--- src/rtl/mp3dec_seq_ctrl.sv ---
// rtl/mp3dec_seq_ctrl.sv - MP3 decode run-control sequencer (FIFO/decoder reset, prefill gate, interrupts).
// Optional starvation detection, STARVE state and underrun counter: define MP3DEC_SEQ_STARVE_EN.
module mp3dec_seq_ctrl #(
  parameter int RD_CNT_W   = 10,
  parameter int PREFILL    = 256,
  parameter int RST_CYCLES = 8
`ifdef MP3DEC_SEQ_STARVE_EN
  ,
  parameter int STARVE_CYCLES = 4096,
  parameter int STARVE_W      = 13
`endif
) (
  input  logic                Clk,
  input  logic                Rst,
  input  logic                cmd_start,
  input  logic                cmd_stop,
  input  logic                cmd_flush,
  input  logic [RD_CNT_W-1:0] fifo_rd_count,
  input  logic                fifo_rst_busy,
  input  logic                dec_fifo_empty,
  input  logic                dec_invalid,
  input  logic                intr_clr,
  output logic                fifo_rst,
  output logic                dec_rst,
  output logic                dec_en,
  output logic [2:0]          state,
  output logic [1:0]          intr_cause,
  output logic                intr,
  output logic [15:0]         underrun_cnt
);

  typedef enum logic [2:0] {
    S_IDLE      = 3'd0,
    S_RESET     = 3'd1,
    S_WAIT_BUSY = 3'd2,
    S_PREFILL   = 3'd3,
    S_RUN       = 3'd4,
    S_STARVE    = 3'd5,
    S_ERROR     = 3'd6
  } state_t;

  localparam int RST_CNT_W = (RST_CYCLES > 1) ? $clog2(RST_CYCLES) : 1;
  localparam logic [RST_CNT_W-1:0] RST_LAST = RST_CNT_W'(RST_CYCLES - 1);

  state_t                 r_state;
  state_t                 w_state_nxt;
  logic [RST_CNT_W-1:0]   r_rst_cnt;
  logic                   r_fifo_rst;
  logic                   r_dec_rst;
  logic                   r_dec_en;
  logic [1:0]             r_intr_cause;
  logic                   r_intr;
  logic                   w_rst_restart;
  logic                   w_set_starve;
  logic                   w_set_fmt;
  logic                   w_starve_hit;
  logic                   w_prefill_ok;
  logic [1:0]             w_cause_nxt;
  logic                   w_fifo_rst_nxt;
  logic                   w_dec_rst_nxt;
  logic                   w_dec_en_nxt;

  assign w_prefill_ok = (fifo_rd_count >= RD_CNT_W'(PREFILL));

`ifdef MP3DEC_SEQ_STARVE_EN
  logic [STARVE_W-1:0] r_starve_cnt;
  logic [15:0]         r_underrun_cnt;

  assign w_starve_hit = dec_fifo_empty && (r_starve_cnt == STARVE_W'(STARVE_CYCLES - 1));

  // Counter only runs while staying in RUN, so every entry to RUN starts from zero.
  always_ff @(posedge Clk or posedge Rst) begin
    if (Rst) begin
      r_starve_cnt   <= '0;
      r_underrun_cnt <= '0;
    end else begin
      if (r_state == S_RUN && w_state_nxt == S_RUN && dec_fifo_empty)
        r_starve_cnt <= r_starve_cnt + 1'b1;
      else
        r_starve_cnt <= '0;
      if (w_set_starve && r_underrun_cnt != 16'hFFFF)
        r_underrun_cnt <= r_underrun_cnt + 16'd1;
    end
  end

  assign underrun_cnt = r_underrun_cnt;
`else
  logic w_unused_empty;
  assign w_unused_empty = &{1'b0, dec_fifo_empty};
  assign w_starve_hit   = 1'b0;
  assign underrun_cnt   = 16'h0000;
`endif

  always_comb begin
    w_state_nxt   = r_state;
    w_rst_restart = 1'b0;
    w_set_starve  = 1'b0;
    w_set_fmt     = 1'b0;
    if (cmd_stop) begin
      w_state_nxt = S_IDLE;
    end else if ((cmd_flush && r_state != S_IDLE) ||
                 (cmd_start && (r_state == S_IDLE || r_state == S_ERROR))) begin
      w_state_nxt   = S_RESET;
      w_rst_restart = 1'b1;
    end else begin
      case (r_state)
        S_RESET:     if (r_rst_cnt == RST_LAST) w_state_nxt = S_WAIT_BUSY;
        S_WAIT_BUSY: if (!fifo_rst_busy) w_state_nxt = S_PREFILL;
        S_PREFILL:   if (w_prefill_ok) w_state_nxt = S_RUN;
        S_RUN: begin
          if (dec_invalid) begin
            w_state_nxt = S_ERROR;
            w_set_fmt   = 1'b1;
          end else if (w_starve_hit) begin
            w_state_nxt  = S_STARVE;
            w_set_starve = 1'b1;
          end
        end
        S_STARVE:    if (w_prefill_ok) w_state_nxt = S_RUN;
        default:     ;
      endcase
    end
  end

  // Outputs are decoded from the next state so they register alongside it.
  always_comb begin
    w_fifo_rst_nxt = 1'b0;
    w_dec_rst_nxt  = 1'b0;
    w_dec_en_nxt   = 1'b0;
    case (w_state_nxt)
      S_IDLE:      w_dec_rst_nxt = 1'b1;
      S_RESET: begin
        w_fifo_rst_nxt = 1'b1;
        w_dec_rst_nxt  = 1'b1;
      end
      S_WAIT_BUSY: w_dec_rst_nxt = 1'b1;
      S_RUN:       w_dec_en_nxt  = 1'b1;
      S_ERROR:     w_dec_rst_nxt = 1'b1;
      default:     ;
    endcase
  end

  assign w_cause_nxt = (intr_clr ? 2'b00 : r_intr_cause) | {w_set_fmt, w_set_starve};

  always_ff @(posedge Clk or posedge Rst) begin
    if (Rst) begin
      r_state      <= S_IDLE;
      r_rst_cnt    <= '0;
      r_fifo_rst   <= 1'b0;
      r_dec_rst    <= 1'b1;
      r_dec_en     <= 1'b0;
      r_intr_cause <= 2'b00;
      r_intr       <= 1'b0;
    end else begin
      r_state <= w_state_nxt;
      if (w_state_nxt == S_RESET && !w_rst_restart)
        r_rst_cnt <= r_rst_cnt + 1'b1;
      else
        r_rst_cnt <= '0;
      r_fifo_rst   <= w_fifo_rst_nxt;
      r_dec_rst    <= w_dec_rst_nxt;
      r_dec_en     <= w_dec_en_nxt;
      r_intr_cause <= w_cause_nxt;
      r_intr       <= |w_cause_nxt;
    end
  end

  assign state      = r_state;
  assign fifo_rst   = r_fifo_rst;
  assign dec_rst    = r_dec_rst;
  assign dec_en     = r_dec_en;
  assign intr_cause = r_intr_cause;
  assign intr       = r_intr;

endmodule

--- config.mk ---
export PLATFORM = asap7
export DESIGN_NAME = mp3dec_seq_ctrl
export DESIGN_NICKNAME = d
export VERILOG_FILES = /design/src/rtl/mp3dec_seq_ctrl.sv
export SDC_FILE = /design/constraint.sdc
export NUM_CORES = 1
export LEC_CHECK = 0
export ABC_AREA = 1
export BUFFER_PORTS_ARGS = -buffer_cell BUFx2_ASAP7_75t_R
export CAP_MARGIN = 30
export CORE_MARGIN = 3
export CORE_UTILIZATION = 51
export CORNER = BC
export DETAILED_ROUTE_END_ITERATION = 6
export GPL_TIMING_DRIVEN = 0
export HOLD_SLACK_MARGIN = 6.0
export PLACE_DENSITY = 0.9
export SYNTH_ARGS = -nofsm -noshare
export SYNTH_HDL_FRONTEND = slang
export SYNTH_SLANG_ARGS = --single-unit
--- constraint.sdc ---
# times in ps, capacitances in fF
create_clock -name Clk -period 380 [get_ports Clk]
set_input_delay 0 -clock Clk [delete_from_list [all_inputs] [get_ports Clk]]
set_output_delay 0 -clock Clk [all_outputs]
set_load 0.5 [all_outputs]
# == Word-level counts from Yosys, hierarchy flattened ==
# Index checks and enable logic that the tools add are counted.
# op_classes
n_addsub,1
order_cmp,1
n_eq_ne,11
n_mux,18
n_bitwise,1
reduce_logical,12
# ops
op,count
3-bit two-way mux,7
3-bit == test (second input constant),6
3-bit one-hot mux with 4 select lines,1
10-bit by 9-bit >= comparator with 1-bit output (second input constant),1
3-bit by 2-bit == test with 1-bit output (second input constant),3
1-bit two-way mux,9
3-bit by 1-bit == test with 1-bit output (second input constant),2
3-bit logical NOT,2
2-bit OR reduction,2
4-bit OR reduction,1
3-bit by 1-bit adder with 3-bit output (second input constant),1
1-bit logical AND,3
3-bit nonzero test,1
1-bit logical OR,2
2-bit two-way mux,1
2-bit bitwise OR,1
1-bit logical NOT,1
# word_totals
ff_bits,12
inputBits,19
output_inout_bits,25
elab_cells,51

# == Depth between registers and ports, before layout ==
# logic_depth
depth_word,9
mapped_depth,9

# == Least setup slack after synthesis ==
# No wires, ideal clock.
# synth_path
kind,register -> register
from,"register r_state[1], in the netlist state[1]"
to,"register r_dec_en, in the netlist dec_en"
setup_time_ps,14.6
arrival_ps,150.5
t_required_ps,365.4
path_slack_ps,214.9
path_stages_with_launch,9
period_less_slack_ps,165.1
cell_sequence,DFFASRHQNx1 BUFx6f NAND2x2 OAI21x1 NAND2x2 NOR2x1 AND2x2 NOR2x1 AND2x2
# synth_via
elab_chain_len,8
elab_cells_between_ends,22
classes_between,eq/ne (7); mux (8); reduce/logical (7)
# synth_rtl
item,line_no,source
"start, declared",45,state_t r_state;
"start signal, assigned",155,r_state <= w_state_nxt;
branches (longest 4 deep; another with 3-bit one-hot mux with 4 select lines),--,
3-bit two-way mux (*),101,end else if ((cmd_flush && r_state != S_IDLE) ||
3-bit two-way mux (*),99,if (cmd_stop) begin
net w_state_nxt[1],46,state_t w_state_nxt;
3-bit == test (*),130,case (w_state_nxt)
1-bit two-way mux (*),130,
net w_dec_en_nxt,61,logic w_dec_en_nxt;
"end signal, assigned",162,r_dec_en <= w_dec_en_nxt;
"end, declared",50,logic r_dec_en;
# Mark *: on every way through the listed nets, which the timed path passes.

# == Final worst setup path ==
# Same ends and word-level chain as after synthesis.

==> impl_metrics.tcl <==
set metrics [dict create \
    slew_violations 0 \
    p_int_mw 0.06510 \
    finalHoldViolCount 0 \
    maxCapViolations 0 \
    fin_util_pct 74.42 \
    hpwl_um 236.9 \
    postCtsSetupRepairBufs 0 \
    die_height_um 10.84 \
    leakage_nw 8.642 \
    tightest_slew_ps 72.81 \
    antenna_cells 0 \
    synth_top_flop_cell "DFFASRHQNx1" \
    netSwitchingPower_mw 0.03038 \
    clk_latency_ps 31 \
    clk_pin_slew_ps 16 \
    place_congestion 0.4734 \
    cts.sinks 12 \
    syn2layout_area_growth_pct 37.66 \
    sw_frac_of_total_pct 31.81 \
    cts_buffer_depth 2 \
    synthesis.area_um2 11.93 \
    wire_per_inst_um 1.432 \
    drt_first_pass_iters 2 \
    dpl_cell_area_um2 15.37 \
    ctsRootBufferMaster "BUFx2" \
    ir_worst_vdd_mv 2.620 \
    path_cells "BUFx6f > NAND2x2 > OAI21x1 > NAND2x2 > NOR2x1 > AND2x2 > NOR2x1 > AND2x2" \
    ff2ff_path_depth 8 \
    cts_resized 0 \
    layout_common_cells "46 x BUFx2, 16 x TIELOx1, 14 x INVx1, 13 x NOR2x1" \
    crit_family "simple AND/OR/NAND/NOR gates" \
    postRouteAntennaNets 0 \
    p_clk_share_pct 39.8 \
    vias 832 \
    reg2reg_from "state[1]$_DFF_PP0_" \
    p_seq_share_pct 33.6 \
    pwr_density_cell_nw_per_um2 5816 \
    grt_max_degree 13 \
    drive_above_1_share_pct 43.71 \
    syn_area_per_cell_um2 0.1269 \
    grt_overflow 0 \
    outcome "complete, no violations" \
    hold_class "input port to register" \
    fin_crit_ps 176.6 \
    tritoncts "done" \
    setup_viol 0 \
    core_area_um2 22.06 \
    drt-vias-per-instance 4.497 \
    fin_hold_ws_ps 8.272 \
    finalNetCount 171 \
    seq_area_frac_synth_pct 38.14 \
    route.detailed.drc 0 \
    critPathLaunchType "register" \
    ys_ff_latch 12 \
    setup-tns-final_ps 0 \
    cpMaxStageDelayCell "DFFASRHQNx1" \
    timing.rr.end "dec_en$_DFF_PP0_" \
    worst_ep_required_time_ps 399 \
    min_to "intr_cause[1]$_DFF_PP0_" \
    pwr-share-comb_pct 26.6 \
    maxSlewHeadroom_pct 77.25 \
    critPathMaxStageDelay_ps 44 \
    portBuffers 18 \
    io_pins 44 \
    crit_buf_inv 1 \
    fin_crit_sh_pct 46.48 \
    hold_buffers 9 \
    yosys_warnings 1 \
    rrSetupSlack_ps 203 \
    grt_pass1_vias 846 \
    critPathKind "register to register" \
    wl_um 265 \
    hold_path_depth 4 \
    rsz0062_at_grt "no" \
    path_max_fanout 7 \
    initial_utilization_pct 54.06 \
    synth_cell_type_count 24 \
    grt_util_all_layers_pct 2.880 \
    arrival_ps 196 \
    drt_iter0_markers 1 \
    rows 17 \
    die_width_um 10.84 \
    dieArea_um2 117.4 \
    syn_inst 94 \
    max_freq_ghz 5.662 \
    fin_skew_ps 1.983 \
    htreeDepth 1 \
    layout_commonest_cell "BUFx2" \
    async_reset_ff_share_pct 100.0 \
    min-delay-start "cmd_stop" \
    crit_path_end_kind "register" \
    grt_first_pass_wirelength_um 424 \
    cts_buffers 3 \
    final_cell_area_um2 16.42 \
]
==> synth_stat cells (2+ instances only) <==
cell / n / area, µm²
NAND3x1: 2 / 0.3208
BUFx2: 16 / 1.166
NAND2x1: 4 / 0.3499
INVx1: 14 / 0.6124
AND2x2: 5 / 0.4374
INVx2: 3 / 0.1750
DFFASRHQNx1: 12 / 4.549
AO21x1: 2 / 0.1750
NOR2x1: 13 / 1.137
BUFx6f: 3 / 0.4374
OAI21x1: 5 / 0.5832
NAND2x2: 2 / 0.2916
AOI21x1: 2 / 0.2333
==> worst max path at each step <==
stage,slack (ps),depth (start not counted),to,from
floorplan,215,8,dec_en$_DFF_PP0_,state[1]$_DFF_PP0_
global placement,208,8,dec_en$_DFF_PP0_,state[1]$_DFF_PP0_
detailed placement,205,8,dec_en$_DFF_PP0_,state[1]$_DFF_PP0_
CTS,203,8,dec_en$_DFF_PP0_,state[1]$_DFF_PP0_
global route,200,8,r_rst_cnt[2]$_DFF_PP0_,state[1]$_DFF_PP0_
finish,203,8,dec_en$_DFF_PP0_,state[1]$_DFF_PP0_
==> metrics by stage <==
stage / std cells / setup WS (ps) / power (mW)
CTS: 185 / 203.0 / 0.09547
global route: 185 / 200.0 / 0.09911
global placement: 172 / 208.1 / 0.05543
detailed placement: 172 / 205.0 / 0.05580
floorplan: 120 / 214.9 / 0.05124
finish: 185 / 203.4 / 0.09549
==> cells by family (layout without fill, tap and decap cells) <==
| logic type | after synthesis | count (layout) | synth area share (%) |
|---|---|---|---|
| other cells | 2 | 28 | 0.7335 |
| simple gates | 32 | 32 | 28.97 |
| flops | 12 | 12 | 38.14 |
| compound gates | 11 | 11 | 10.76 |
| xor+xnor | 1 | 1 | 1.345 |
| buf+inv | 36 | 67 | 20.05 |
==> worst register-to-register path: stages, from the launching register on <==
cell	delay (ps)
DFFASRHQNx1	44
BUFx6f	20
NAND2x2	16
OAI21x1	11
NAND2x2	14
NOR2x1	16
AND2x2	21
NOR2x1	8
AND2x2	15
==> registers in the layout (all words and copies together) (netlist names) <==
| signal | count |
|---|---|
| dec_en | 1 |
| intr_cause | 2 |
| fifo_rst | 1 |
| intr | 1 |
| dec_rst | 1 |
| r_rst_cnt | 3 |
| state | 3 |
==> power groups by stage <==
stage	clock network (mW)	logic [mW]	registers [mW]
floorplan	0	0.0185	0.0328
global placement	0	0.0226	0.0329
detailed placement	0	0.0229	0.0329
CTS	0.0385	0.0249	0.0321
global route	0.0400	0.0270	0.0321
finish	0.0380	0.0254	0.0321
==> layout make-up <==
type | instances | area (µm²)
timing repair buffer | 27 | 1.968
tie | 28 | 1.225
buffer | 19 | 1.604
fill | 105 | 5.642
sequential | 12 | 4.549
inverter | 17 | 0.7873
tap | 34 | 0.9914
clock buffer | 4 | 0.3937
multi-input combinational | 44 | 4.899
==> per-layer routing <==
metal | GRT usage [%] | vias up | wire (µm)
M5 | 2.200 | 0 | 34
M1 | - | 346 | -
M2 | 3.716 | 398 | 66
M3 | 5.726 | 60 | 126
M6 | 0 | 0 | 0
M7 | 0 | - | 0
M4 | 2.678 | 28 | 38
Power figures use the tool's default switching activity.
